File: config.mk
export PLATFORM = asap7
export DESIGN_NAME = fork_join_ctrl
export DESIGN_NICKNAME = d
export VERILOG_FILES = /design/src/rtl/fork_join_ctrl.sv
export SDC_FILE = /design/constraint.sdc
export NUM_CORES = 1
export LEC_CHECK = 0
export BUFFER_PORTS_ARGS = -buffer_cell BUFx2_ASAP7_75t_R
export CAP_MARGIN = 20
export CORE_MARGIN = 2.5
export CORE_UTILIZATION = 55
export CORNER = WC
export CTS_BUF_LIST = BUFx8_ASAP7_75t_R
export CTS_CLUSTER_SIZE = 25
export DETAILED_ROUTE_END_ITERATION = 10
export PLACE_DENSITY = 0.79
export RECOVER_POWER = 50
export SLEW_MARGIN = 15
export SYNTH_ARGS = -nofsm -noshare
export SYNTH_HDL_FRONTEND = slang
export SYNTH_SLANG_ARGS = --single-unit
File: constraint.sdc
# times in ps, capacitances in fF
create_clock -name clk -period 500 [get_ports clk]
set_clock_uncertainty 15 [all_clocks]
set_input_delay 25 -clock clk [delete_from_list [all_inputs] [get_ports clk]]
set_output_delay 25 -clock clk [all_outputs]
set_load 1 [all_outputs]
File: src/rtl/fork_join_ctrl.sv
// rtl/fork_join_ctrl.sv - fork/join controller launching timed channels under JOIN, JOIN_ANY or JOIN_NONE policies.
module fork_join_ctrl #(
  parameter int NUM_CH = 4,
  parameter int CNT_W  = 8
) (
  input  logic                    clk,
  input  logic                    rst_n,
  input  logic                    start,
  output logic                    start_ready,
  input  logic [1:0]              mode,
  input  logic [NUM_CH-1:0]       ch_en,
  input  logic [NUM_CH*CNT_W-1:0] dur,
  input  logic                    abort,
  output logic [NUM_CH-1:0]       busy,
  output logic [NUM_CH-1:0]       ch_done,
  output logic                    join_done,
  output logic [NUM_CH-1:0]       collide,
  output logic                    idle
);

  typedef enum logic {IDLE, RUN} state_t;

  state_t            state, state_nxt;
  logic              any_mode, any_mode_nxt;
  logic [NUM_CH-1:0] pending, pending_nxt;
  logic [NUM_CH-1:0] live, launch;
  logic              accept, join_nxt;
  logic [CNT_W-1:0]  cnt [NUM_CH];

  // A channel finishing this cycle is free to be relaunched by the same accept.
  assign live        = busy & ~ch_done;
  assign launch      = ch_en & ~live;
  assign start_ready = (state == IDLE);
  assign accept      = start && start_ready && !abort;
  assign idle        = start_ready && (busy == '0);

  always_comb begin
    state_nxt    = state;
    pending_nxt  = pending & ~ch_done;
    any_mode_nxt = any_mode;
    join_nxt     = 1'b0;
    if (abort) begin
      state_nxt   = IDLE;
      pending_nxt = '0;
    end else begin
      case (state)
        IDLE: begin
          pending_nxt = '0;
          if (accept) begin
            if (launch == '0 || mode == 2'b10) begin
              join_nxt = 1'b1;
            end else begin
              state_nxt    = RUN;
              pending_nxt  = launch;
              any_mode_nxt = (mode == 2'b01);
            end
          end
        end
        RUN: begin
          if (any_mode ? |(pending & ch_done) : ((pending & ~ch_done) == '0)) begin
            join_nxt    = 1'b1;
            state_nxt   = IDLE;
            pending_nxt = '0;
          end
        end
        default: state_nxt = IDLE;
      endcase
    end
  end

  always_ff @(posedge clk or negedge rst_n) begin
    if (!rst_n) begin
      state     <= IDLE;
      any_mode  <= 1'b0;
      pending   <= '0;
      join_done <= 1'b0;
      collide   <= '0;
    end else begin
      state     <= state_nxt;
      any_mode  <= any_mode_nxt;
      pending   <= pending_nxt;
      join_done <= join_nxt;
      collide   <= accept ? (ch_en & live) : '0;
    end
  end

  for (genvar g = 0; g < NUM_CH; g++) begin : g_ch
    assign ch_done[g] = busy[g] && (cnt[g] == '0);

    // Counter stops at zero: reaching zero ends the channel instead of wrapping.
    always_ff @(posedge clk or negedge rst_n) begin
      if (!rst_n) begin
        busy[g] <= 1'b0;
        cnt[g]  <= '0;
      end else if (abort) begin
        busy[g] <= 1'b0;
        cnt[g]  <= '0;
      end else if (accept && launch[g]) begin
        busy[g] <= 1'b1;
        cnt[g]  <= dur[g*CNT_W +: CNT_W];
      end else if (busy[g]) begin
        if (cnt[g] == '0) busy[g] <= 1'b0;
        else              cnt[g]  <= cnt[g] - 1'b1;
      end
    end
  end

endmodule

### Word-level counts from Yosys, hierarchy flattened

Index checks and enable logic that the tools add are counted.

| word-level totals | value |
|---|---|
| word-level logic and storage cells | 112 |
| flip-flop bits (word level) | 47 |

| cells by class | value |
|---|---|
| muxes and demuxes | 49 |
| $add $sub $neg | 4 |
| equal/unequal tests | 6 |
| bitwise operators | 10 |
| reduce and logical (&&, ||, !) cells | 30 |

Operators with widths:

| operator | number |
|---|---|
| $mux W8 | 16 |
| $logic_not A8 Y1 | 4 |
| $sub A8 B1 Y8 const B | 4 |
| $mux W1 | 25 |
| $and A4 B4 Y4 | 5 |
| $mux W4 | 5 |
| $logic_not A4 Y1 | 3 |
| $ne A3 B2 Y1 const B | 4 |
| $reduce_bool A3 Y1 | 4 |
| $logic_and A1 B1 Y1 | 11 |
| $not A4 Y4 | 2 |
| $pmux W4 S2 | 1 |
| $reduce_and A2 Y1 | 4 |
| $pmux W1 S2 | 2 |
| $reduce_and A4 Y1 | 1 |
| $reduce_or A4 Y1 | 1 |
| $not A1 Y1 | 3 |
| $eq A2 B1 Y1 const B | 1 |
| $eq A2 B2 Y1 const B | 1 |
| $logic_not A1 Y1 | 1 |
| $logic_or A1 B1 Y1 | 1 |

### Logic depth before layout (Yosys ltp)

Gate-level depths: netlist of the first run.

| depth | value |
|---|---|
| depth in word-level cells | 12 |
| depth in mapped cells | 9 |
| depth with buffers taken out | 6 |

### Worst setup path after synthesis of the first run

Ideal clock, no wire load.

| timing path | value |
|---|---|
| path type | register -> register |
| from | register cnt[18] (netlist bit) |
| to | register cnt[16] (netlist bit) |
| path slack | 18.6 ps |
| stages on the path, launching flop included | 8 |
| required time | 445.0 ps |
| clock period less this slack | 481.4 ps |
| arrival time | 426.4 ps |
| library setup time | 40.0 ps |
| buffers on the path | 1 |
| path through | DFFASRHQNx1 -> AND5x1 -> AO21x1 -> AND3x2 -> BUFx3 -> NAND2x1 -> OA211x2 -> AOI211x1 |

| between the ends | value |
|---|---|
| word-level cells in the longest chain between the ends | 9 |
| elaborated cells on any way between the ends | 12 |
| classes of those cells | eq/ne (1); mux (2); bitwise (4); reduce/logical (5) |

RTL lines:

| item | RTL line | text |
|---|---|---|
| start, declared | 28 | `logic [CNT_W-1:0] cnt [NUM_CH];` |
| start signal, assigned by index | 100 | `cnt[g] <= dur[g*CNT_W +: CNT_W];` |
| start signal, assigned by index | 103 | `else cnt[g] <= cnt[g] - 1'b1;` |
| $logic_not A8 Y1 * | 88, 102 |  |
| $logic_and A1 B1 Y1 | 88 | `assign ch_done[g] = busy[g] && (cnt[g] == '0);` |
| $not A4 Y4 | 31 | `assign live = busy & ~ch_done;` |
| $and A4 B4 Y4 | 31 |  |
| $not A4 Y4 | 32 | `assign launch = ch_en & ~live;` |
| $and A4 B4 Y4 | 32 |  |
| $logic_and A1 B1 Y1 | 98 | `end else if (accept && launch[g]) begin` |
| $ne A3 B2 Y1 (no line) (tied with other cells) | - |  |
| $reduce_and A2 Y1 (no line) / $mux W8 (equally long branches) | - |  |

Every way passes the cells marked *; elsewhere a longest branch is shown, timed or not.
A chain may end at the register's enable or synchronous reset.

### Worst setup path in the final report of the first run

| timing path | value |
|---|---|
| from | register cnt[14] (netlist bit) |
| to | register cnt[10] (netlist bit) |

Same word-level chain as after synthesis.

==> impl_metrics.yaml, run 1 <==
worst_setup_path:
  path_common_cell: "OA21x2"
  worstSetupEndpointType: "register"
  cp.required_ps: 528
  worst-path-max-fanout: 16
  cp-start-kind: "register"
  crit_buf_inv: 0
  crit_slowest_cell: "AND3x1"
  crit_family: "simple AND/OR/NAND/NOR gates"
  path_cells: "AND5x1, AO21x1, AND3x1, AND2x2, OA21x2, OA21x2"
  critPathKind: "register to register"
  cp_slowest_stage_delay_ps: 100
  worstPathArrival_ps: 508
timing:
  worst_pin_slew_ps: 172
  fin_tns_setup_ps: 0
  layout_setup_ws_ps: 19.9
  slew_violations: 0
  setup_viol: 0
  post-route-period-util_pct: 96.0
  max_slew_margin_pct: 46.2
  rsz0062_at_grt: "false"
  fmax_mhz: 2080
  hold_violations: 0
  finalCriticalPeriod_ps: 480
synthesis:
  ys_seq_elements: 47
  syn_area_um2: 45.2
  syn-instance-count: 338
  seq_area_frac_synth_pct: 39.4
  ys_types: 32
  synth.avg_cell_area_um2: 0.134
  ys_warn_count: 1
finish:
  num-fill-cells: 459
  fin_nets: 504
  areaGrowthSynthToFinish_pct: 21.7
  finalCoreUtilization_pct: 70.6
  final_area_um2: 55.0
  diodes: 0
  drive_above_1_share_pct: 41.9
floorplanning:
  die_h_um: 14.1
  die_width_um: 14.1
  initial_utilization_pct: 58.0
  core-area_um2: 77.9
  die_area_um2: 198
  io-pin-count: 57
  core.rowCount: 32
cts:
  cts.sinks: 47
  ctsRootBufferMaster: "BUFx8"
  htree_levels: 2
  postCtsSetupBuffers: 0
  ctsResizeCount: 0
  path_clk_slew_ps: 27
  clk_latency_ps: 70
  cts_inserted_buffers: 5
  cts_tree: "built"
  hold_buffers: 19
  clk_path_buf_depth: 2
power:
  power_density_nw_per_um2: 3910
  leakage_nw: 611
  irDropWorstVdd_v: 0.00188
detailed_routing:
  dr_total_vias: 3540
  routed_wl_mm: 1.00
  routedWlPerCell_um: 1.90
  drt_iter0_markers: 106
  drc_errors: 0
  dr.pass1.iters: 3
  vias_per_cell: 6.72
  ant_nets: 0
placement:
  gp_congestion: 0.594
  placed_cell_area_um2: 52.6
  post-place-ws_ps: 22.8
  io_buffer_count: 56
  hpwl_um: 761
global_route:
  grt_pass1_vias: 3310
  grt_max_degree: 34
  grt_pass1_wl_mm: 1.59
  grtUsageTotal_pct: 6.07
  grt-ovfl-total: 0
outcome:
  status: "finished, final reports clean"
flow_run:
  cap_viol_max_count: 0
worst_hold_path:
  hold_path_class: "primary input to register"
[worst paths after layout]
| kind | to | slack [ps] | depth (start not counted) | startpoint |
|---|---|---|---|---|
| max in group asynchronous | cnt[26] | 415 | 3 | rst_n |
| worst min-delay path | cnt[22] | 0.9 | 3 | dur[14] |
| min in group asynchronous | cnt[19] | 12 | 3 | rst_n |
| worst max register to register | cnt[10] | 20 | 6 | cnt[14] |
| worst max-delay path | cnt[10] | 20 | 6 | cnt[14] |
| worst min register to register | cnt[16] | 90 | 1 | cnt[16] |
[final cells by class]
cell class              instances  area (µm²)  area share (%)
multi-input cells             231        23.6            42.9
flip-flops and latches         47        17.8            32.4
repair buffers                 96        7.01            12.7
tie cells                      47        2.06            3.74
well taps                      64        1.87            3.39
inverters                      34        1.60            2.91
clock buffers                   5       0.875            1.59
clock inverters                 3       0.190           0.344
[flip-flops by register name, indices dropped and copies added (netlist names)]
signal,count
join_done,1
busy,4
collide,4
any_mode,1
pending,4
cnt,32
state,1
[layout by cell type (no fill, tap or decap)]
cell         instances
BUFx2               95
DFFASRHQNx1         47
TIEHIx1             47
OA21x2              43
INVx1               33
AND2x2              33
AND3x1              28
AO21x1              27
NOR2x1              17
AO32x1              17
AOI21x1             14
NAND2x1              9
AND4x1               6
AO22x1               6
OAI21x1              6
BUFx8                5
AND5x1               4
OR2x2                3
NAND3x1              3
OA211x2              3
AOI211x1             3
AND5x2               2
AND3x2               2
INVx3                2
INVx2                1
INVx8                1
OR2x4                1
AND4x2               1
OR4x1                1
AO222x2              1
OAI22x1              1
BUFx3                1
[metrics by stage]
| stage | power [mW] | hold WS (ps) | std cells |
|---|---|---|---|
| detailed placement | 0.156 | 45.2 | 500 |
| floorplan | 0.141 | -18.2 | 384 |
| global placement | 0.155 | 44.8 | 500 |
| CTS | 0.215 | 0.161 | 527 |
| finish | 0.215 | 0.878 | 527 |
| global route | 0.223 | 0.508 | 527 |
[power breakdown]
| group | leakage [nW] | total, mW | internal [mW] | switching, mW |
|---|---|---|---|---|
| clock | 19.0 | 0.0575 | 0.0283 | 0.0292 |
| combinational | 503 | 0.0888 | 0.0463 | 0.0420 |
| sequential | 89.1 | 0.0687 | 0.0627 | 0.00590 |
| total | 611 | 0.215 | 0.137 | 0.0771 |
[cells by family after synthesis]
kind of cell,count (synthesis),share of synthesized area (%)
buf+inv,59,8.29
compound gates,121,28.9
other cells,1,0.0967
flops,47,39.4
simple gates,110,23.3
[Yosys cell counts, drive strengths merged]
| master | instances | area, µm² |
|---|---|---|
| AND2 | 33 | 2.89 |
| AND3 | 30 | 2.65 |
| AND4 | 7 | 0.729 |
| AND5 | 6 | 1.05 |
| AO21 | 27 | 2.36 |
| AO22 | 6 | 0.787 |
| AO222 | 1 | 0.175 |
| AO32 | 17 | 1.98 |
| AOI21 | 14 | 1.63 |
| AOI211 | 3 | 0.525 |
| BUF | 25 | 2.14 |
| DFFASRHQN | 47 | 17.8 |
| INV | 34 | 1.60 |
| NAND2 | 9 | 0.787 |
| NAND3 | 3 | 0.481 |
| NOR2 | 17 | 1.49 |
| OA21 | 43 | 4.39 |
| OA211 | 3 | 0.350 |
| OAI21 | 6 | 0.700 |
| OAI22 | 1 | 0.146 |
| OR2 | 4 | 0.379 |
| OR4 | 1 | 0.102 |
| TIEHI | 1 | 0.0437 |
[routing by layer]
metal	up-vias	GRT usage (%)	wire [µm]
M1	1392	-	-
M7	-	0	0
M6	0	0	0
M2	1895	13.6	375
M3	209	11.7	475
M4	44	2.07	95
M5	0	2.27	53
[tightest hold or removal path, stage by stage]
cell	delay, ps
BUFx2	23
AO22x1	30
AO32x1	30
(Power assumes the default switching activity.)
==> run 2, diff against run 1 <==
--- a/config.mk
+++ b/config.mk
@@ -11,5 +11,4 @@
 export CORE_UTILIZATION = 55
 export CORNER = WC
-export CTS_BUF_LIST = BUFx8_ASAP7_75t_R
 export CTS_CLUSTER_SIZE = 25
 export DETAILED_ROUTE_END_ITERATION = 10
==> constraint.sdc (replaced) <==
# times in ps, capacitances in fF
create_clock -name clk -period 500 [get_ports clk]
set_clock_uncertainty 15 [all_clocks]
set_input_delay 75 -clock clk [delete_from_list [all_inputs] [get_ports clk]]
set_output_delay 75 -clock clk [all_outputs]
set_load 1 [all_outputs]
==> run 2 against run 1 <==
  * Global-route usage up 0.095 points
  * Final area down 1.6%
  * Setup slack worse by 8.3 ps
  * Combinational power up 0.6%
  * Total power down 8.4%
  * Largest cell class unchanged
  * Die area unchanged
  * Flip-flop and latch count unchanged
  * Utilization down 1.1 points
==> impl_metrics.yaml, run 2 (same netlist as run 1, synthesis figures left out) <==
outcome:
  status: "finished, final reports clean"
worst_setup_path:
  critPathKind: "register to register"
  worstPathArrival_ps: 532
  cp-start-kind: "register"
  reg2reg_from: "cnt[24]"
  worstSetupEndpointType: "register"
  setup.worst_path.start: "cnt[24]"
  r2r_cells: 7
  worst-path-max-fanout: 7
  cp.required_ps: 543
global_route:
  grt_pass1_vias: 3313
  grt_pass1_wl_mm: 1.62
  grtUsageTotal_pct: 6.16
  grt_max_degree: 34
  grt-ovfl-total: 0
floorplanning:
  die_width_um: 14.1
  initial_utilization_pct: 58.0
  die_area_um2: 198
  core.rowCount: 32
  core-area_um2: 77.9
  die_h_um: 14.1
  io-pin-count: 57
detailed_routing:
  routedWlPerCell_um: 1.93
  ant_nets: 0
  drt_iter0_markers: 142
  drc_errors: 0
  routed_wl_mm: 1.00
  dr.pass1.iters: 4
  dr_total_vias: 3574
  vias_per_cell: 6.86
timing:
  finalCriticalPeriod_ps: 488
  max_slew_margin_pct: 46.9
  worst_pin_slew_ps: 170
  slew_violations: 0
  hold_violations: 0
  post-route-period-util_pct: 97.7
  rsz0062_at_grt: "true"
  setup_viol: 0
  fmax_mhz: 2050
power:
  leakage_nw: 600
  irDropWorstVdd_v: 0.00147
  power_density_nw_per_um2: 3630
  p_total_mw: 0.197
cts:
  htree_levels: 2
  clk_latency_ps: 88
  clk_path_buf_depth: 2
  ctsRootBufferMaster: "BUFx2"
  cts_tree: "built"
  cts_inserted_buffers: 5
  cts.sinks: 47
  path_clk_slew_ps: 68
worst_hold_path:
  hold_path_class: "primary input to async pin"
placement:
  hpwl_um: 768
  dp.cells: 501
  gp_congestion: 0.592
  io_buffer_count: 56
finish:
  areaGrowthSynthToFinish_pct: 19.8
  regMostFlops: "cnt"
  num-fill-cells: 451
  stdcell_count: 521
  drive_above_1_share_pct: 41.6
  fin_nets: 498
  largest_register_ffs: 32
  layout_common_cells: "92 x BUFx2, 47 x DFFASRHQNx1, 47 x TIEHIx1"
  final_common_cell: "BUFx2"
  finalCoreUtilization_pct: 69.5
  diodes: 0
flow_run:
  cap_viol_max_count: 0
==> run 2: worst max-delay path, cell delays in order (launching register included) <==
cell         delay, ps
DFFASRHQNx1        124
BUFx3               43
AND4x2              55
AO21x1              58
AND2x2              46
OA21x2              42
AND4x1              48
OR2x2               29
==> run 2: through the flow <==
stage	setup TNS (ps)	instance area (µm²)	setup slack, ps	hold slack, ps
2_1_floorplan	0	47.2	18.6	31.8
3_3_place_gp	0	52.7	15.1	88.3
3_5_place_dp	0	52.7	5.79	90.9
4_1_cts	0	53.6	2.34	9.67
5_1_grt	-4.68	54.2	-4.68	6.52
6_report	0	54.2	11.6	8.85
==> run 2: layout make-up <==
type / instances / area (µm²) / area share [%]
sequential: 47 / 17.8 / 32.9
clock inverter: 3 / 0.233 / 0.431
clock buffer: 5 / 0.365 / 0.673
tie: 47 / 2.06 / 3.80
timing repair buffer: 90 / 6.60 / 12.2
tap: 64 / 1.87 / 3.45
multi-input combinational: 231 / 23.6 / 43.6
inverter: 34 / 1.60 / 2.96
==> run 2: path summary, 6_finish.rpt <==
check / slack (ps) / to
setup / recovery: 12 / any_mode
min in group clk: 13 / cnt[7]
hold reg to reg: 89 / cnt[0]
setup reg to reg: 12 / any_mode
max in group asynchronous: 291 / busy[1]
hold / removal: 9 / cnt[18]
==> run 2: metal layers <==
metal / track usage (%) / wire length (µm) / vias to the layer above
M3: 12.2 / 494 / 226
M6: 0 / 0 / 0
M5: 1.80 / 41 / 0
M2: 13.5 / 352 / 1928
M4: 2.59 / 115 / 40
M1: - / - / 1380
M7: 0 / 0 / -
==> run 2: power by group <==
part	leakage [nW]	switching [mW]	total (mW)	internal [mW]
clock	8.25	0.0293	0.0398	0.0104
sequential	89.1	0.00553	0.0678	0.0622
combinational	503	0.0426	0.0893	0.0461
total	600	0.0775	0.197	0.119
==> run 2: timing repair <==
| item | CTS | global route |
|---|---|---|
| resized for setup | 0 | 1 |
| setup buffers | 0 | 7 |
| endpoints found under the setup margin | 0 | 8 |
| hold endpoints to repair | 27 | 0 |
| hold buffers | 5 | 0 |
==> run 3, diff against run 2 <==
- CAP_MARGIN: 20 -> default
- GPL_TIMING_DRIVEN: default -> 1
- REMOVE_ABC_BUFFERS: default -> 1
==> run 3 against run 2 <==
  * Via count rose by 2.1%
  * Hold slack worse by 4.9 ps
  * Critical endpoint is now cnt[0]
  * Final area increased by 0.81%
  * Setup slack improved by 1.1 ps
  * Register-to-register slack is essentially flat
  * Routed wire length up 4.2%
  * Clock-buffer cell count unchanged
  * Non-clock buffer count rose by 3
==> impl_metrics.yaml, run 3 (same netlist as run 1, synthesis figures left out) <==
placement:
  placed_cell_area_um2: 52.9
  io_buffer_count: 56
  gp_congestion: 0.577
  hpwl_um: 795
detailed_routing:
  drt_iter0_markers: 136
  dr_total_vias: 3650
  ant_nets: 0
  routed_wl_mm: 1.05
  dr.pass1.iters: 4
  drc_errors: 0
  vias_per_cell: 6.97
  routedWlPerCell_um: 2.00
cts:
  clk_latency_ps: 88
  ctsRootBufferMaster: "BUFx2"
  clk_path_buf_depth: 2
  cts_tree: "built"
  path_clk_slew_ps: 74
  cts_inserted_buffers: 5
  cts.sinks: 47
  htree_levels: 2
worst_setup_path:
  crit_slowest_cell: "DFFASRHQNx1"
  critPathKind: "register to register"
  crit_buf_inv: 1
  worstSetupEndpointType: "register"
  worstPathArrival_ps: 527
  path_cells: "AND4x2, AO21x1, AND3x1, BUFx3, NAND2x1, OA211x2, AOI211x1"
  cp_slowest_stage_delay_ps: 117
  cp-start-kind: "register"
  crit_family: "simple AND/OR/NAND/NOR gates"
  cp.required_ps: 539
  worst-path-max-fanout: 15
timing:
  holdWs_ps: 3.97
  worst_pin_slew_ps: 183
  setup_viol: 0
  fmax_mhz: 2050
  max_slew_margin_pct: 42.7
  slew_violations: 0
  finalCriticalPeriod_ps: 487
  hold_violations: 0
  fin_tns_setup_ps: 0
  post-route-period-util_pct: 97.5
finish:
  fin_nets: 501
  final_area_um2: 54.6
  areaGrowthSynthToFinish_pct: 20.8
  diodes: 0
  finalCoreUtilization_pct: 70.1
  regMostFlops: "cnt"
  drive_above_1_share_pct: 42.4
  final_common_cell: "BUFx2"
  largest_register_ffs: 32
  num-fill-cells: 445
  layout_common_cells: "93 x BUFx2, 47 x DFFASRHQNx1, 47 x TIEHIx1"
global_route:
  grt_pass1_wl_mm: 1.66
  grtUsageTotal_pct: 6.37
  grt-ovfl-total: 0
  grt_max_degree: 34
  grt_pass1_vias: 3342
flow_run:
  cap_viol_max_count: 0
floorplanning:
  initial_utilization_pct: 58.0
  die_width_um: 14.1
  core.rowCount: 32
  die_area_um2: 198
  core-area_um2: 77.9
  die_h_um: 14.1
  io-pin-count: 57
power:
  irDropWorstVdd_v: 0.00118
  power_density_nw_per_um2: 3640
  leakage_nw: 608
worst_hold_path:
  hold_path_class: "primary input to async pin"
outcome:
  status: "finished, final reports clean"
run 3: per-layer routing:
| layer | up-vias | global-route usage [%] | wire length (µm) | share of wire, % |
|---|---|---|---|---|
| M7 | - | 0 | 0 | 0 |
| M6 | 0 | 0 | 0 | 0 |
| M5 | 0 | 1.78 | 40 | 3.8 |
| M4 | 39 | 2.67 | 143 | 14 |
| M3 | 275 | 12.3 | 494 | 47 |
| M2 | 1950 | 14.3 | 367 | 35 |
| M1 | 1386 | - | - | - |
run 3: report_power, final:
group	total [mW]	internal (mW)	switching (mW)
clock network	0.0405	0.0105	0.0300
logic	0.0903	0.0467	0.0431
registers	0.0679	0.0622	0.00562
run 3: cell type report:
class | count | area [µm²] | share of cell area, %
clock inverters | 3 | 0.233 | 0.427
flip-flops and latches | 47 | 17.8 | 32.6
repair buffers | 93 | 6.85 | 12.6
clock buffers | 5 | 0.365 | 0.668
well taps | 64 | 1.87 | 3.42
inverters | 34 | 1.60 | 2.94
tie cells | 47 | 2.06 | 3.77
multi-input cells | 231 | 23.8 | 43.6
run 3: metrics by stage:
step / worst slack, ps / power [mW] / std cells
6_report: 12.7 / 0.199 / 524
5_1_grt: -0.866 / 0.206 / 524
4_1_cts: 5.03 / 0.197 / 519
3_5_place_dp: 9.34 / 0.157 / 504
3_3_place_gp: 19.5 / 0.156 / 504
2_1_floorplan: 15.3 / 0.137 / 359
run 3: worst paths after layout:
path                             to  startpoint  slack (ps)  cells after the start
hold / removal              cnt[18]       rst_n           4                      2
setup reg to reg             cnt[0]      cnt[4]          13                      7
max in group asynchronous   cnt[23]       rst_n         285                      3
setup / recovery             cnt[0]      cnt[4]          13                      7
min in group clk           any_mode     mode[0]          15                      3
hold reg to reg              cnt[0]      cnt[0]          87                      1
run 3: what timing repair did:
action	in CTS	in global routing
endpoints found under the hold margin	25	0
setup buffers	2	5
endpoints found under the setup margin	1	11
gates resized for setup	0	5
hold buffers	5	0
